The PDK used here is IHP SG13G2 with a modified .lib file: the timing, capacitance and power values were changed, while the .lef, .gds and wire RC files are unchanged. All results below are for the modified .lib, and differ from what the original PDK gives.

**config.mk**
```make
export PLATFORM = ihp-sg13g2
export DESIGN_NAME = falafel_mem_arb
export DESIGN_NICKNAME = d
export VERILOG_FILES = /design/src/rtl/falafel_pkg.sv /design/src/rtl/falafel_id_fifo.sv /design/src/rtl/falafel_mem_arb.sv
export SDC_FILE = /design/constraint.sdc
export NUM_CORES = 1
export LEC_CHECK = 0
export ABC_CLOCK_PERIOD_IN_PS = 5500
export BUFFER_PORTS_ARGS = -buffer_cell sg13g2_buf_1
export CORE_ASPECT_RATIO = 1.5
export CORE_MARGIN = 22
export CORE_UTILIZATION = 45
export CTS_CLUSTER_DIAMETER = 80
export DETAILED_ROUTE_END_ITERATION = 8
export LIB_FILES = /design/modified/sg13g2_stdcell_typ_1p20V_25C.lib
export PLACE_DENSITY = 0.91
export SLEW_MARGIN = 40
export SYNTH_ARGS = -nofsm -noshare
export SYNTH_HDL_FRONTEND = slang
export SYNTH_HIERARCHICAL = 1
export SYNTH_SLANG_ARGS = --single-unit
export TNS_END_PERCENT = 100
```
**constraint.sdc**
```tcl
create_clock -name clk_i -period 5.5 [get_ports clk_i]
set_input_delay 1.65 -clock clk_i [delete_from_list [all_inputs] [get_ports clk_i]]
set_output_delay 1.65 -clock clk_i [all_outputs]
set_load 0.02 [all_outputs]
```
**src/rtl/falafel_pkg.sv**
```systemverilog
// Shared types and defaults for the falafel memory-side blocks.
package falafel_pkg;

    localparam int DATA_W    = 32;
    localparam int MAX_OUTST = 4;

    typedef struct packed {
        logic              is_write;
        logic              is_cas;
        logic [DATA_W-1:0] addr;
        logic [DATA_W-1:0] data;
    } mem_req_t;

    // Reads and CAS return data; plain writes are fire-and-forget.
    function automatic logic is_rpr(input mem_req_t req);
        return req.is_cas | ~req.is_write;
    endfunction

endpackage

```
**src/rtl/falafel_id_fifo.sv**
```systemverilog
// Small FIFO of channel IDs for requests awaiting a memory response.
// Head is read combinationally so responses can be routed in the same cycle.
module falafel_id_fifo #(
    parameter int WIDTH = 2,
    parameter int DEPTH = 4,
    localparam int CNT_W = $clog2(DEPTH + 1)
) (
    input  logic             clk_i,
    input  logic             rst_ni,
    input  logic             push,
    input  logic [WIDTH-1:0] push_id,
    input  logic             pop,
    output logic [WIDTH-1:0] head_id,
    output logic             full,
    output logic             empty,
    output logic [CNT_W-1:0] count
);
    localparam int PTR_W = (DEPTH > 1) ? $clog2(DEPTH) : 1;

    logic [WIDTH-1:0] mem_reg [DEPTH];
    logic [PTR_W-1:0] wr_ptr_reg;
    logic [PTR_W-1:0] rd_ptr_reg;
    logic [CNT_W-1:0] count_reg;
    logic [CNT_W-1:0] count_next;
    logic             full_reg;
    logic             empty_reg;
    logic             do_push;
    logic             do_pop;

    function automatic logic [PTR_W-1:0] ptr_inc(input logic [PTR_W-1:0] p);
        return (p == PTR_W'(DEPTH - 1)) ? '0 : p + 1'b1;
    endfunction

    assign do_push = push & ~full_reg;
    assign do_pop  = pop & ~empty_reg;

    always_comb begin
        count_next = count_reg;
        case ({do_push, do_pop})
            2'b10:   count_next = count_reg + 1'b1;
            2'b01:   count_next = count_reg - 1'b1;
            default: count_next = count_reg;
        endcase
    end

    // Flags are registered from the next count so consumers see clean state.
    always_ff @(posedge clk_i or negedge rst_ni) begin
        if (!rst_ni) begin
            wr_ptr_reg <= '0;
            rd_ptr_reg <= '0;
            count_reg  <= '0;
            full_reg   <= 1'b0;
            empty_reg  <= 1'b1;
        end else begin
            if (do_push) wr_ptr_reg <= ptr_inc(wr_ptr_reg);
            if (do_pop)  rd_ptr_reg <= ptr_inc(rd_ptr_reg);
            count_reg <= count_next;
            full_reg  <= (count_next == CNT_W'(DEPTH));
            empty_reg <= (count_next == '0);
        end
    end

    always_ff @(posedge clk_i) begin
        if (do_push) mem_reg[wr_ptr_reg] <= push_id;
    end

    assign head_id = mem_reg[rd_ptr_reg];
    assign full    = full_reg;
    assign empty   = empty_reg;
    assign count   = count_reg;

endmodule

```
**src/rtl/falafel_mem_arb.sv**
```systemverilog
// Round-robin arbiter sharing one memory port among NUM_CH channels, with
// grant locking during stalls and in-order response routing by channel ID.
module falafel_mem_arb #(
    parameter int NUM_CH    = 4,
    parameter int DATA_W    = falafel_pkg::DATA_W,
    parameter int MAX_OUTST = falafel_pkg::MAX_OUTST,
    localparam int ID_W     = (NUM_CH > 1) ? $clog2(NUM_CH) : 1,
    localparam int CNT_W    = $clog2(MAX_OUTST + 1)
) (
    input  logic                                clk_i,
    input  logic                                rst_ni,
    input  logic [NUM_CH-1:0]                   ch_req_val_i,
    output logic [NUM_CH-1:0]                   ch_req_rdy_o,
    input  falafel_pkg::mem_req_t [NUM_CH-1:0]  ch_req_i,
    output logic [NUM_CH-1:0]                   ch_rsp_val_o,
    input  logic [NUM_CH-1:0]                   ch_rsp_rdy_i,
    output logic [DATA_W-1:0]                   ch_rsp_data_o,
    output logic                                mem_req_val_o,
    input  logic                                mem_req_rdy_i,
    output logic                                mem_req_is_write_o,
    output logic                                mem_req_is_cas_o,
    output logic [DATA_W-1:0]                   mem_req_addr_o,
    output logic [DATA_W-1:0]                   mem_req_data_o,
    input  logic                                mem_rsp_val_i,
    output logic                                mem_rsp_rdy_o,
    input  logic [DATA_W-1:0]                   mem_rsp_data_i,
    output logic [CNT_W-1:0]                    outstanding_o
);
    import falafel_pkg::*;

    logic [ID_W-1:0]   rr_ptr_reg;
    logic              lock_reg;
    logic [ID_W-1:0]   lock_id_reg;
    logic [NUM_CH-1:0] elig;
    logic [ID_W:0]     pick;
    logic [ID_W-1:0]   grant;
    logic              grant_val;
    logic              hs;
    mem_req_t          gnt_req;
    logic              fifo_full;
    logic              fifo_empty;
    logic              fifo_pop;
    logic [ID_W-1:0]   head_id;

    // Returns {found, index} of the first set bit at or after ptr, wrapping.
    function automatic logic [ID_W:0] rr_pick(input logic [NUM_CH-1:0] req,
                                              input logic [ID_W-1:0]   ptr);
        logic [ID_W:0] res;
        int            idx;
        res = '0;
        for (int i = NUM_CH - 1; i >= 0; i--) begin
            idx = (int'(ptr) + i) % NUM_CH;
            if (req[idx]) res = {1'b1, ID_W'(idx)};
        end
        return res;
    endfunction

    generate
        for (genvar gi = 0; gi < NUM_CH; gi++) begin : g_ch
            // Response-producing requests wait while the ID FIFO is full.
            assign elig[gi]         = ch_req_val_i[gi] & (~is_rpr(ch_req_i[gi]) | ~fifo_full);
            assign ch_req_rdy_o[gi] = hs & (grant == ID_W'(gi));
            assign ch_rsp_val_o[gi] = mem_rsp_val_i & ~fifo_empty & (head_id == ID_W'(gi));
        end
    endgenerate

    always_comb begin
        pick      = rr_pick(elig, rr_ptr_reg);
        grant     = pick[ID_W-1:0];
        grant_val = pick[ID_W];
        if (lock_reg) begin
            grant     = lock_id_reg;
            grant_val = elig[lock_id_reg];
        end
        gnt_req = grant_val ? ch_req_i[grant] : '0;
    end

    assign hs                 = grant_val & mem_req_rdy_i;
    assign mem_req_val_o      = grant_val;
    assign mem_req_is_write_o = gnt_req.is_write;
    assign mem_req_is_cas_o   = gnt_req.is_cas;
    assign mem_req_addr_o     = gnt_req.addr;
    assign mem_req_data_o     = gnt_req.data;

    always_ff @(posedge clk_i or negedge rst_ni) begin
        if (!rst_ni) begin
            rr_ptr_reg  <= '0;
            lock_reg    <= 1'b0;
            lock_id_reg <= '0;
        end else if (hs) begin
            rr_ptr_reg <= (grant == ID_W'(NUM_CH - 1)) ? '0 : grant + 1'b1;
            lock_reg   <= 1'b0;
        end else if (grant_val) begin
            lock_reg    <= 1'b1;
            lock_id_reg <= grant;
        end
    end

    assign mem_rsp_rdy_o = ~fifo_empty & ch_rsp_rdy_i[head_id];
    assign fifo_pop      = mem_rsp_val_i & mem_rsp_rdy_o;
    assign ch_rsp_data_o = mem_rsp_data_i;

    falafel_id_fifo #(
        .WIDTH (ID_W),
        .DEPTH (MAX_OUTST)
    ) u_id_fifo (
        .clk_i   (clk_i),
        .rst_ni  (rst_ni),
        .push    (hs & is_rpr(gnt_req)),
        .push_id (grant),
        .pop     (fifo_pop),
        .head_id (head_id),
        .full    (fifo_full),
        .empty   (fifo_empty),
        .count   (outstanding_o)
    );

endmodule

```
**ihp-sg13g2_excerpts/config.mk**
```make
# Excerpt of ihp-sg13g2/config.mk
# A value set with ?= is a default, which the design's own settings replace.
export DONT_USE_CELLS += \
sg13g2_lgcp_1 \
sg13g2_sighold \
sg13g2_slgcp_1 \
sg13g2_dfrbp_2
export MIN_ROUTING_LAYER    ?= Metal2
export MAX_ROUTING_LAYER    ?= Metal5
```
**ihp-sg13g2_excerpts/tech.lef**
```lef
# Excerpt of ihp-sg13g2/lef/sg13g2_tech.lef
LAYER Metal1
  TYPE ROUTING ;
  DIRECTION HORIZONTAL ;
  PITCH 0.42 ;
  WIDTH 0.16 ;
END Metal1
LAYER Metal2
  TYPE ROUTING ;
  DIRECTION VERTICAL ;
  PITCH 0.48 ;
  WIDTH 0.20 ;
END Metal2
LAYER Metal3
  TYPE ROUTING ;
  DIRECTION HORIZONTAL ;
  PITCH 0.42 ;
  WIDTH 0.20 ;
END Metal3
LAYER Metal4
  TYPE ROUTING ;
  DIRECTION VERTICAL ;
  PITCH 0.48 ;
  WIDTH 0.20 ;
END Metal4
LAYER Metal5
  TYPE ROUTING ;
  DIRECTION HORIZONTAL ;
  PITCH 0.42 ;
  WIDTH 0.20 ;
END Metal5
# Excerpt of ihp-sg13g2/lef/sg13g2_stdcell.lef
SITE CoreSite
  CLASS CORE ;
  SIZE 0.48 BY 3.78 ;
END CoreSite
```
**ihp-sg13g2_excerpts/setRC.tcl**
```tcl
# Excerpt of ihp-sg13g2/setRC.tcl
# kohm/um and pF/um, for estimates until the routed wires are extracted.
set_layer_rc -layer Metal2 -resistance 2.53519E-03 -capacitance 1.69121E-04
set_layer_rc -layer Metal3 -resistance 1.54329E-03 -capacitance 1.82832E-04
set_layer_rc -layer Metal4 -resistance 6.31424E-04 -capacitance 1.66454E-04
set_layer_rc -layer Metal5 -resistance 6.84051E-04 -capacitance 8.57431E-05
set_wire_rc -signal -resistance 2.07259E-03 -capacitance 1.73072E-04
set_wire_rc -clock -resistance 2.48603E-03 -capacitance 1.44812E-04
```
**ihp-sg13g2_excerpts/modified/cells.lib**
```liberty
/* Modified .lib (not the original IHP SG13G2 values) */
/* Excerpt of the modified library that the flow read. It holds, for a selection of cell families,
   the type with the most instances after synthesis (run 1). It also covers part of the worst setup
   path after layout (run 1). Delay tables are given for some arcs of that path, cut to the rows and
   columns near its slews and loads. Where several tables fit an arc's edges, the slowest sets its
   delay; tables that set no delay on this path are left out. Further tables are examples, with
   their first few index points only. Everything else is left out. */
/* /design/modified/sg13g2_stdcell_typ_1p20V_25C.lib (modified) */
library (sg13g2_stdcell_typ_1p20V_25C) {
  delay_model : table_lookup;
  capacitive_load_unit (1,pf);
  leakage_power_unit : "1pW";
  time_unit : "1ns";
  voltage_unit : "1V";
  nom_voltage : 1.2;
  power_lut_template (POWER_7x7ds1) {
    variable_1 : input_transition_time;
    variable_2 : total_output_net_capacitance;
  }
  lu_table_template (TIMING_DELAY_7x7ds1) {
    variable_1 : input_net_transition;
    variable_2 : total_output_net_capacitance;
  }
  power_lut_template (passive_POWER_7x1ds1) {
    variable_1 : input_transition_time;
  }
  cell (sg13g2_a22oi_1) {
    area : 10.8486;
    cell_leakage_power : 261.066;
    pin (Y) {
      direction : "output";
      function : "!((A1*A2)+(B1*B2))";
      timing () {
        related_pin : "B1";
        timing_sense : negative_unate;
        timing_type : combinational;
        when : "(A1 * !A2)";
        cell_rise (TIMING_DELAY_7x7ds1) {
          index_1 ("0.0186, 0.0966");
          index_2 ("0.001, 0.0234");
          values ( \
            "0.0501707, 0.166571", \
            "0.0770824, 0.1982" \
          );
        }
      }
      internal_power () {
        related_pin : "B2";
        rise_power (POWER_7x7ds1) {
          index_1 ("0.0186, 0.0966");
          index_2 ("0.001, 0.0234");
          values ( \
            "0.00245076, 0.00268218", \
            "0.00219997, 0.00246803" \
          );
        }
      }
    }
    pin (A1) {
      direction : "input";
      capacitance : 0.00226564;
    }
    pin (A2) {
      direction : "input";
      capacitance : 0.00225985;
    }
    pin (B1) {
      direction : "input";
      capacitance : 0.00221765;
    }
    pin (B2) {
      direction : "input";
      capacitance : 0.00220123;
    }
  }
  cell (sg13g2_and2_1) {
    area : 9.072;
    cell_leakage_power : 137.61;
    pin (X) {
      direction : "output";
      function : "(A*B)";
      timing () {
        related_pin : "A";
        timing_sense : positive_unate;
        timing_type : combinational;
        cell_rise (TIMING_DELAY_7x7ds1) {
          index_1 ("0.0186, 0.0966, 0.174");
          index_2 ("0.001, 0.0234");
          values ( \
            "0.0974573, 0.198571", \
            "0.144776, 0.24732", \
            "0.175828, 0.279587" \
          );
        }
      }
    }
    pin (A) {
      direction : "input";
      capacitance : 0.00249171;
    }
    pin (B) {
      direction : "input";
      capacitance : 0.0024854;
    }
  }
  cell (sg13g2_buf_1) {
    area : 7.2576;
    cell_leakage_power : 207.396;
    pin (X) {
      direction : "output";
      function : "A";
    }
    pin (A) {
      direction : "input";
      capacitance : 0.00156174;
    }
  }
  cell (sg13g2_buf_2) {
    area : 9.072;
    pin (X) {
      direction : "output";
      function : "A";
      timing () {
        related_pin : "A";
        timing_sense : positive_unate;
        timing_type : combinational;
        cell_rise (TIMING_DELAY_7x7ds1) {
          index_1 ("0.174, 0.3294, 0.6408, 1.263");
          index_2 ("0.001, 0.0468");
          values ( \
            "0.180131, 0.291356", \
            "0.233772, 0.351467", \
            "0.307434, 0.440256", \
            "0.407118, 0.563747" \
          );
        }
      }
    }
    pin (A) {
      direction : "input";
      capacitance : 0.00180729;
    }
  }
  cell (sg13g2_dfrbpq_1) {
    area : 48.9888;
    cell_leakage_power : 775.984;
    pin (Q) {
      direction : "output";
      function : "IQ";
      timing () {
        related_pin : "CLK";
        timing_sense : non_unate;
        timing_type : rising_edge;
        cell_rise (TIMING_DELAY_7x7ds1) {
          index_1 ("0.0186, 0.0966, 0.174");
          index_2 ("0.001, 0.0234");
          values ( \
            "0.171943, 0.243712", \
            "0.213271, 0.285672", \
            "0.241507, 0.313775" \
          );
        }
      }
    }
    pin (CLK) {
      direction : "input";
      capacitance : 0.00232653;
      internal_power () {
        rise_power (passive_POWER_7x1ds1) {
          index_1 ("0.0186, 0.0966, 0.174");
          values ( \
            "0.0106049, 0.0102341, 0.0102594" \
          );
        }
      }
    }
    pin (D) {
      direction : "input";
      capacitance : 0.00119248;
    }
    pin (RESET_B) {
      direction : "input";
      capacitance : 0.00427279;
    }
    ff (IQ,IQN) {
      clear : "RESET_B'";
      clocked_on : "CLK";
      next_state : "D";
    }
  }
  cell (sg13g2_inv_1) {
    area : 5.4432;
    cell_leakage_power : 107.735;
    pin (Y) {
      direction : "output";
      function : "!(A)";
      timing () {
        related_pin : "A";
        timing_sense : negative_unate;
        timing_type : combinational;
        cell_fall (TIMING_DELAY_7x7ds1) {
          index_1 ("0.0186, 0.0966");
          index_2 ("0.001, 0.0234");
          values ( \
            "0.0202815, 0.0735912", \
            "0.0404779, 0.120207" \
          );
        }
      }
    }
    pin (A) {
      direction : "input";
      capacitance : 0.00260938;
    }
  }
  cell (sg13g2_mux2_1) {
    area : 18.144;
    cell_leakage_power : 266.046;
    pin (X) {
      direction : "output";
      function : "(!S*A0)+(S*A1)";
      timing () {
        related_pin : "S";
        timing_sense : negative_unate;
        timing_type : combinational;
        when : "(A0 * !A1)";
        cell_fall (TIMING_DELAY_7x7ds1) {
          index_1 ("0.174, 0.3294, 0.6408");
          index_2 ("0.001, 0.0234");
          values ( \
            "0.284101, 0.380955", \
            "0.32896, 0.425952", \
            "0.394573, 0.4916" \
          );
        }
      }
      internal_power () {
        related_pin : "S";
        rise_power (POWER_7x7ds1) {
          index_1 ("0.0186, 0.0966, 0.174");
          index_2 ("0.001, 0.0234");
          values ( \
            "0.00644451, 0.00671473", \
            "0.00637966, 0.00663618", \
            "0.0063575, 0.00656376" \
          );
        }
      }
    }
    pin (A0) {
      direction : "input";
      capacitance : 0.00283616;
    }
    pin (A1) {
      direction : "input";
      capacitance : 0.0029423;
    }
    pin (S) {
      direction : "input";
      capacitance : 0.00515132;
    }
  }
  cell (sg13g2_nand2b_1) {
    area : 9.072;
    cell_leakage_power : 249.519;
    pin (Y) {
      direction : "output";
      function : "!(!A_N*B)";
      timing () {
        related_pin : "A_N";
        timing_sense : positive_unate;
        timing_type : combinational;
        cell_rise (TIMING_DELAY_7x7ds1) {
          index_1 ("0.0186, 0.0966");
          index_2 ("0.001, 0.0234");
          values ( \
            "0.0489645, 0.110509", \
            "0.0803146, 0.142396" \
          );
        }
      }
    }
    pin (A_N) {
      direction : "input";
      capacitance : 0.00201796;
    }
    pin (B) {
      direction : "input";
      capacitance : 0.00272283;
    }
  }
  cell (sg13g2_nor2_1) {
    area : 7.2576;
    cell_leakage_power : 170.822;
    pin (Y) {
      direction : "output";
      function : "!(A+B)";
    }
    pin (A) {
      direction : "input";
      capacitance : 0.00297987;
    }
    pin (B) {
      direction : "input";
      capacitance : 0.00286068;
    }
  }
  cell (sg13g2_nor4_2) {
    area : 21.7728;
    pin (Y) {
      direction : "output";
      function : "!(A+B+C+D)";
      timing () {
        related_pin : "C";
        timing_sense : negative_unate;
        timing_type : combinational;
        cell_rise (TIMING_DELAY_7x7ds1) {
          index_1 ("0.0186, 0.0966");
          index_2 ("0.001, 0.0468");
          values ( \
            "0.0832555, 0.33352", \
            "0.1048, 0.357292" \
          );
        }
      }
    }
    pin (A) {
      direction : "input";
      capacitance : 0.0056437;
    }
    pin (B) {
      direction : "input";
      capacitance : 0.00560282;
    }
    pin (C) {
      direction : "input";
      capacitance : 0.00555862;
    }
    pin (D) {
      direction : "input";
      capacitance : 0.00542329;
    }
  }
  cell (sg13g2_o21ai_1) {
    area : 9.072;
    cell_leakage_power : 125.374;
    pin (Y) {
      direction : "output";
      function : "!((A1+A2)*B1)";
      timing () {
        related_pin : "A2";
        timing_sense : negative_unate;
        timing_type : combinational;
        cell_rise (TIMING_DELAY_7x7ds1) {
          index_1 ("0.0186, 0.0966");
          index_2 ("0.001, 0.0234, 0.039");
          values ( \
            "0.0508809, 0.188237, 0.28165", \
            "0.0764707, 0.219233, 0.312953" \
          );
        }
      }
    }
    pin (A1) {
      direction : "input";
      capacitance : 0.00276467;
    }
    pin (A2) {
      direction : "input";
      capacitance : 0.00273929;
    }
    pin (B1) {
      direction : "input";
      capacitance : 0.0026319;
    }
  }
  cell (sg13g2_or2_1) {
    area : 9.072;
    cell_leakage_power : 245.875;
    pin (X) {
      direction : "output";
      function : "(A+B)";
      timing () {
        related_pin : "A";
        timing_sense : positive_unate;
        timing_type : combinational;
        cell_rise (TIMING_DELAY_7x7ds1) {
          index_1 ("0.0186, 0.0966, 0.174");
          index_2 ("0.001, 0.0234, 0.039");
          values ( \
            "0.0715857, 0.155373, 0.210533", \
            "0.118784, 0.203236, 0.258463", \
            "0.149221, 0.234777, 0.289952" \
          );
        }
      }
    }
    pin (A) {
      direction : "input";
      capacitance : 0.0017775;
    }
    pin (B) {
      direction : "input";
      capacitance : 0.00165393;
    }
  }
  cell (sg13g2_tiehi) {
    area : 7.2576;
    cell_leakage_power : 91.7444;
    pin (L_HI) {
      direction : "output";
      function : "1";
    }
  }
  cell (sg13g2_xnor2_1) {
    area : 14.5152;
    cell_leakage_power : 260.988;
    pin (Y) {
      direction : "output";
      function : "!(A^B)";
      timing () {
        related_pin : "A";
        timing_sense : non_unate;
        timing_type : combinational;
        cell_rise (TIMING_DELAY_7x7ds1) {
          index_1 ("0.0186, 0.0966, 0.174");
          index_2 ("0.001, 0.0234");
          values ( \
            "0.0511323, 0.17523", \
            "0.0770215, 0.205468", \
            "0.0931044, 0.231585" \
          );
        }
      }
    }
    pin (A) {
      direction : "input";
      capacitance : 0.00573423;
    }
    pin (B) {
      direction : "input";
      capacitance : 0.00519008;
    }
  }
}
```
The following results are with the modified .lib, not the original.
* Cells and area after synthesis (run 1), for the excerpt's cell types
** Instances and area
- mux2_1 :: count 143, total area 2594.6 sq um
- a22oi_1 :: count 70, total area 759.4 sq um
- inv_1 :: count 47, total area 255.8 sq um
- buf_1 :: count 34, total area 246.8 sq um
- dfrbpq_1 :: count 22, total area 1077.8 sq um
- nor2_1 :: count 13, total area 94.3 sq um
- nand2b_1 :: count 10, total area 90.7 sq um
- xnor2_1 :: count 9, total area 130.6 sq um
- o21ai_1 :: count 8, total area 72.6 sq um
- buf_2 :: count 6, total area 54.4 sq um
- and2_1 :: count 3, total area 27.2 sq um
- or2_1 :: count 2, total area 18.1 sq um
- nor4_2 :: count 1, total area 21.8 sq um
- tiehi :: count 1, total area 7.3 sq um
- types not in the excerpt (23) :: count 123, total area 1979.5 sq um
- all cells :: count 492, total area 7431.0 sq um

* Worst setup path after layout (run 1), arc by arc
With extracted wires. A load is pins plus wire; the timer also models wire resistance, so a delay can differ from the table's value at that load.
** Start of the path
- Path type :: input-to-output
- Arrival at the input port :: 1.6500 ns
** Arc by arc
- buf_1 :: pins A -> X, transitions fall -> fall, wire delay to the input 0.0001 ns, input slew 0.0003 ns, fanout 3, load capacitance 0.0126 pF, arc delay 0.1123 ns, arrival at the output 1.7624 ns
- nor2b_1 :: pins B_N -> Y, transitions fall -> fall, wire delay to the input 0.0001 ns, input slew 0.0720 ns, fanout 2, load capacitance 0.0072 pF, arc delay 0.0881 ns, arrival at the output 1.8507 ns
- o21ai_1 :: pins A2 -> Y, transitions fall -> rise, wire delay to the input 0.0001 ns, input slew 0.0355 ns, fanout 3, load capacitance 0.0097 pF, arc delay 0.1104 ns, arrival at the output 1.9612 ns
- a221oi_1 :: pins B1 -> Y, transitions rise -> fall, wire delay to the input 0.0001 ns, input slew 0.1114 ns, fanout 1, load capacitance 0.0073 pF, arc delay 0.0981 ns, arrival at the output 2.0593 ns
- nor4_2 :: pins C -> Y, transitions fall -> rise, wire delay to the input 0.0000 ns, input slew 0.0822 ns, fanout 8, load capacitance 0.0385 pF, arc delay 0.3069 ns, arrival at the output 2.3663 ns
- buf_2 :: pins A -> X, transitions rise -> rise, wire delay to the input 0.0003 ns, input slew 0.3357 ns, fanout 7, load capacitance 0.0342 pF, arc delay 0.3201 ns, arrival at the output 2.6867 ns
- buf_1 :: pins A -> X, transitions rise -> rise, wire delay to the input 0.0010 ns, input slew 0.1310 ns, fanout 8, load capacitance 0.0516 pF, arc delay 0.3629 ns, arrival at the output 3.0505 ns
- mux2_1 :: pins S -> X, transitions rise -> fall, wire delay to the input 0.0004 ns, input slew 0.3286 ns, fanout 1, load capacitance 0.0058 pF, arc delay 0.3496 ns, arrival at the output 3.4005 ns
- a22oi_1 :: pins B1 -> Y, transitions fall -> rise, wire delay to the input 0.0001 ns, input slew 0.0621 ns, fanout 1, load capacitance 0.0064 pF, arc delay 0.0938 ns, arrival at the output 3.4944 ns
- inv_1 :: pins A -> Y, transitions rise -> fall, wire delay to the input 0.0001 ns, input slew 0.0884 ns, fanout 1, load capacitance 0.0023 pF, arc delay 0.0429 ns, arrival at the output 3.5374 ns
- buf_1 :: pins A -> X, transitions fall -> fall, wire delay to the input 0.0000 ns, input slew 0.0275 ns, fanout 1, load capacitance 0.0237 pF, arc delay 0.1718 ns, arrival at the output 3.7093 ns
** At the end point
- Data arrival time :: 3.7097 ns
- Required time :: 3.8500 ns
- Slack :: 0.1403 ns

The following results are with the modified .lib, not the original.
==> results of run 1 <==
-- metal layers --
| layer | vias to the layer above | routed length (um) | GRT usage, % | share of wire (%) |
|---|---|---|---|---|
| Metal1 | 2394 | - | - | - |
| Metal2 | 2241 | 13810 | 30.42 | 52 |
| Metal3 | 272 | 11170 | 16.79 | 42 |
| Metal4 | 3 | 1698 | 1.097 | 6.4 |
| Metal5 | - | 16 | 0 | 0.060 |
-- cells by family (layout without fill, tap and decap cells) --
| family | Yosys count | count (layout) |
|---|---|---|
| AND/OR/NAND/NOR | 67 | 67 |
| buffers and inverters | 154 | 496 |
| other | 1 | 8 |
| multiplexers | 147 | 147 |
| flip-flops | 22 | 22 |
| AO/OA/AOI/OAI | 92 | 92 |
| XOR/XNOR | 9 | 9 |
-- critical path: cells and delay by family --
kind                   cells  cell delay, ps
multiplexers               1             350
AO/OA/AOI/OAI              3             300
buffers and inverters      5            1000
AND/OR/NAND/NOR            2             400
-- cell usage after synthesis, types with 9 or more instances --
master | number | area (um2)
xnor2_1 | 9 | 130.6
buf_8 | 13 | 306.6
nor2_1 | 13 | 94.35
inv_1 | 47 | 255.8
buf_16 | 13 | 589.7
buf_1 | 34 | 246.8
nand2b_1 | 10 | 90.72
buf_4 | 9 | 130.6
mux2_1 | 143 | 2595
nand2_1 | 9 | 65.32
inv_2 | 31 | 225.0
a22oi_1 | 70 | 759.4
dfrbpq_1 | 22 | 1078
-- through the flow --
| stage | worst slack [ps] | hold WS (ps) | area (um2) | instances |
|---|---|---|---|---|
| after CTS | 121.5 | 349.3 | 9273 | 841 |
| after floorplan | 1031 | 304.7 | 7484 | 499 |
| final | 140.3 | 349.8 | 9281 | 841 |
| after global placement | 236.9 | 332.2 | 9145 | 834 |
| after detailed placement | 134.9 | 336.9 | 9145 | 834 |
| after global routing | 3.854 | 358.3 | 9281 | 841 |
-- area by class of cell --
class,instances,area share [%]
Inverter,79,5.376
Timing Repair Buffer,410,32.28
Sequential cell,22,11.61
Tie cell,8,0.6256
Multi-Input combinational cell,315,48.72
Clock inverter,2,0.1173
Clock buffer,5,1.271
-- how the worst min path moves through the flow --
| stage | from | end | slack [ps] | depth (start not counted) |
|---|---|---|---|---|
| floorplan | u_id_fifo/rd_ptr_reg[1]$_DFFE_PN0P_ | u_id_fifo/rd_ptr_reg[1]$_DFFE_PN0P_ | 300 | 1 |
| global placement | u_id_fifo/rd_ptr_reg[1]$_DFFE_PN0P_ | u_id_fifo/rd_ptr_reg[1]$_DFFE_PN0P_ | 330 | 1 |
| detailed placement | u_id_fifo/rd_ptr_reg[1]$_DFFE_PN0P_ | u_id_fifo/rd_ptr_reg[1]$_DFFE_PN0P_ | 340 | 1 |
| CTS | u_id_fifo/rd_ptr_reg[1]$_DFFE_PN0P_ | u_id_fifo/rd_ptr_reg[1]$_DFFE_PN0P_ | 350 | 1 |
| global route | u_id_fifo/rd_ptr_reg[1]$_DFFE_PN0P_ | u_id_fifo/rd_ptr_reg[1]$_DFFE_PN0P_ | 360 | 1 |
| finish | u_id_fifo/rd_ptr_reg[1]$_DFFE_PN0P_ | u_id_fifo/rd_ptr_reg[1]$_DFFE_PN0P_ | 350 | 1 |
-- timing repair --
item | in CTS | in global routing
setup endpoints to repair | 0 | 6
resized for setup | 0 | 4
hold endpoints to repair | 0 | 0
==> flow_metrics.tcl, run 1 <==
set metrics [dict create \
    crit_slowest_cell "buf_1" \
    clock_tree.buffer_depth 2 \
    die_y_um 201.4 \
    numClockSinks 22 \
    clk_latency_ps 210 \
    well_tap_count 0 \
    r2r_cells 13 \
    setup_viol 0 \
    cp-start-kind "input port" \
    routed_via_density 5.838 \
    multiInputGateArea_mm2 0.004521 \
    cts_hold_buffers 0 \
    crit_path_start "ch_req_i[131]" \
    antenna_left 0 \
    drtPass1Iterations 5 \
    antenna_found_initial 0 \
    vias 4910 \
    tightest_slew_ps 354.6 \
    cts_buffers 5 \
    avgSynthCellArea_um2 15.11 \
    critPathMaxFanout 8 \
    cts_root_buffer "buf_8" \
    rsz0062_at_grt "no" \
    final_nets 1149 \
    grt_pass1_vias 4790 \
    cp-endpoint "mem_req_addr_o[8]" \
    grt_use_total_pct 11.61 \
    synthSimpleGateAreaFrac_pct 8.521 \
    wirelength_mm 26.69 \
    drv_cap 0 \
    synth-main-ff-cell "dfrbpq_1" \
    grt_pass1_wl_mm 37.23 \
    fmax_ghz 0.1866 \
    yosysUniqueCellTypes 37 \
    grt_max_degree 9 \
    yosysSeqAreaShare_pct 14.50 \
    ys_warn_count 4 \
    slew_viol_final 0 \
    cts_tree "done" \
    final_common_cell "buf_1" \
    core_mm2 0.01622 \
    post_cts.repair.setup_buffers 0 \
    mostFrequentLayoutCells "399 x buf_1, 143 x mux2_1, 70 x a22oi_1" \
    clkSlewWorstSetupHoldPaths_ps 40 \
    cp.arrival_ps 3710 \
    reg2reg_to "u_id_fifo/empty$_DFF_PN1_" \
    synth_comb_area_leader "multiplexers" \
    critical_path.most_common_cell "buf_1" \
    num_io_pins 419 \
    die-area_mm2 0.03000 \
    overflow 0 \
    synth_mux_area_share_pct 36.97 \
    n_fill_cell 908 \
    diodes 0 \
    dp_hpwl_mm 24.29 \
    ys_seq_elements 22 \
    synth_area_mm2 0.007434 \
    max_stage_delay_ps 360 \
    synth-xor-area-share_pct 1.758 \
    reg2reg_from "u_id_fifo/full$_DFF_PN0_" \
    maxSlewHeadroom_pct 85.86 \
    row_count 41 \
    area_growth_pct 24.85 \
    gp_congestion 0.6596 \
    largest_register_ffs 8 \
    fp.dieW_um 148.9 \
    crit_required_ps 3850 \
    cp_cell_sequence "buf_1 > nor2b_1 > o21ai_1 > a221oi_1 > nor4_2 > buf_2 > buf_1 > mux2_1 > a22oi_1 > inv_1 > buf_1" \
    ff_latch_area_mm2 0.001078 \
    drcViolationCount 0 \
    drtIter0Drc 445 \
    drt-wirelength-per-cell_um 31.73 \
    status "completed" \
    initial_utilization_pct 45.84 \
    final.setup_skew_ps 2.733 \
    endpoint_kind "primary output" \
    r2r_setup_slack_ps 2870 \
    holdCritPathClass "flip-flop to flip-flop" \
    drive_gt1_share_pct 7.134 \
    hold_viol_final 0 \
    fin_crit_ps 5360 \
    ctsHtreeMaxLevel 2 \
    final_util_pct 57.23 \
    fin_setup_tns_ps 0 \
    synthCells 492 \
    crit_type "input port to primary output" \
    synth_compound_area_share_pct 13.56 \
    fanout_violations 0 \
    timing.final.crit_share_pct 97.45 \
    io_buffers 354 \
]
Power of run 1 is not shown: default switching activity piles up to over one toggle a cycle in this logic, so the estimate is an artifact.
==> run 2, diff against run 1 <==
CORE_MARGIN = 18   (was 22)
The following results are with the modified .lib, not the original.
==> flow_metrics.tcl, run 2 (synthesized netlist as in run 1, its figures left out) <==
set metrics [dict create \
    gp_congestion 0.6575 \
    rsz0062_at_grt "no" \
    grt_use_total_pct 11.93 \
    clk_latency_ps 220 \
    dr_wl_metal3_mm 10.20 \
    holdCritPathClass "flip-flop to flip-flop" \
    min_from "u_id_fifo/wr_ptr_reg[1]$_DFFE_PN0P_" \
    crit_type "input port to primary output" \
    fmax_ghz 0.1877 \
    ff_latch_area_mm2 0.001078 \
    mostFrequentLayoutCells "399 x buf_1, 143 x mux2_1, 70 x a22oi_1" \
    r2r_setup_slack_ps 3020 \
    fp.dieW_um 140.9 \
    final_common_cell "buf_1" \
    area_growth_pct 25.09 \
    clock_tree.buffer_depth 2 \
    well_tap_count 0 \
    fin_setup_tns_ps 0 \
    tightest_slew_ps 364.3 \
    diodes 0 \
    hold_depth 1 \
    cts_tree "done" \
    clkSlewWorstSetupHoldPaths_ps 40 \
    placed_cell_area_mm2 0.009168 \
    num_io_pins 419 \
    routed_via_density 5.789 \
    wl_metal2_mm 13.11 \
    cp.arrival_ps 3680 \
    design_area_mm2 0.009299 \
    r2r_cells 13 \
    io_buffers 354 \
    row_count 41 \
    drt-wirelength-per-cell_um 29.56 \
    drtPass1Iterations 4 \
    die-area_mm2 0.02726 \
    core_mm2 0.01622 \
    slew_viol_final 0 \
    final.setup_skew_ps 1.413 \
    multiInputGateArea_mm2 0.004521 \
    grt_max_degree 9 \
    reg2reg_to "u_id_fifo/mem_reg[1][0]$_DFFE_PP_" \
    fanout_violations 0 \
    setup_viol 0 \
    drtIter0Drc 350 \
    n_fill_cell 885 \
    die_y_um 193.4 \
    drv_cap 0 \
    status "completed" \
    place_inst 836 \
    vias 4880 \
    initial_utilization_pct 45.84 \
    critPathMaxFanout 8 \
    numClockSinks 22 \
    drive_gt1_share_pct 7.355 \
    ctsHtreeMaxLevel 2 \
    maxSlewHeadroom_pct 85.47 \
    cts_root_buffer "buf_8" \
    whs_endpoint "u_id_fifo/wr_ptr_reg[1]$_DFFE_PN0P_" \
    endpoint_kind "primary output" \
    cp-start-kind "input port" \
    wl_metal4_mm 1.611 \
    cts_buffers 5 \
    crit_required_ps 3850 \
    grt_pass1_vias 4820 \
    fin_crit_ps 5327 \
    antenna_left 0 \
    cts_hold_buffers 0 \
    largest_register_ffs 8 \
    grt_pass1_wl_mm 35.70 \
    drcViolationCount 0 \
    dp_hpwl_mm 22.73 \
    wirelength_mm 24.92 \
    overflow 0 \
    timing.final.crit_share_pct 96.85 \
    final_nets 1151 \
    finalNonFillerCells 843 \
    hold_viol_final 0 \
    antenna_found_initial 0 \
    reg2reg_from "u_id_fifo/full$_DFF_PN0_" \
]
run 2: layout make-up:
class                           count  area share (%)
Clock buffer                        5           1.268
Clock inverter                      2          0.1171
Inverter                           79           5.366
Multi-Input combinational cell    315           48.62
Sequential cell                    22           11.59
Tie cell                            8          0.6244
Timing Repair Buffer              412           32.41
run 2: worst max-delay path by stage:
stage	startpoint	end	slack, ps	cells past startpoint
3_5_place_dp	ch_req_i[131]	mem_req_addr_o[23]	160	12
2_1_floorplan	ch_req_i[131]	mem_req_addr_o[10]	1030	10
3_3_place_gp	ch_req_i[131]	mem_req_data_o[5]	290	11
6_report	ch_req_i[131]	mem_req_addr_o[12]	170	11
4_1_cts	ch_req_i[131]	mem_req_addr_o[23]	160	12
5_1_grt	ch_req_i[131]	mem_req_addr_o[12]	2	11
run 2: what timing repair did:
| action | 4_1_cts | 5_1_grt |
|---|---|---|
| setup buffers | 0 | 0 |
| resized for setup | 0 | 1 |
| endpoints found under the hold margin | 0 | 0 |
| endpoints found under the setup margin | 0 | 2 |
run 2: worst max-delay path, cell delays in order:
cell and delay (ps):
buf_1 110, nor2b_1 90, o21ai_1 110, a221oi_1 100, nor4_2 220, buf_1 330
buf_1 400, mux2_1 350, a22oi_1 80, inv_1 40, buf_1 170
run 2: stage by stage:
stage          utilization [%]  hold WS (ps)  setup WS [ps]
6_report                 57.34         360.9          173.2
5_1_grt                  57.34         386.3          2.034
4_1_cts                  57.33         363.7          155.9
3_5_place_dp             56.53         348.9          163.0
3_3_place_gp             56.53         332.5          290.3
2_1_floorplan                -         304.7           1031
run 2: layer usage:
layer / GRT usage [%] / up-vias
Metal4: 1.134 / 2
Metal5: 0 / -
Metal2: 32.14 / 2213
Metal3: 16.51 / 269
Metal1: - / 2396
Power of run 2 is left out for the same reason.
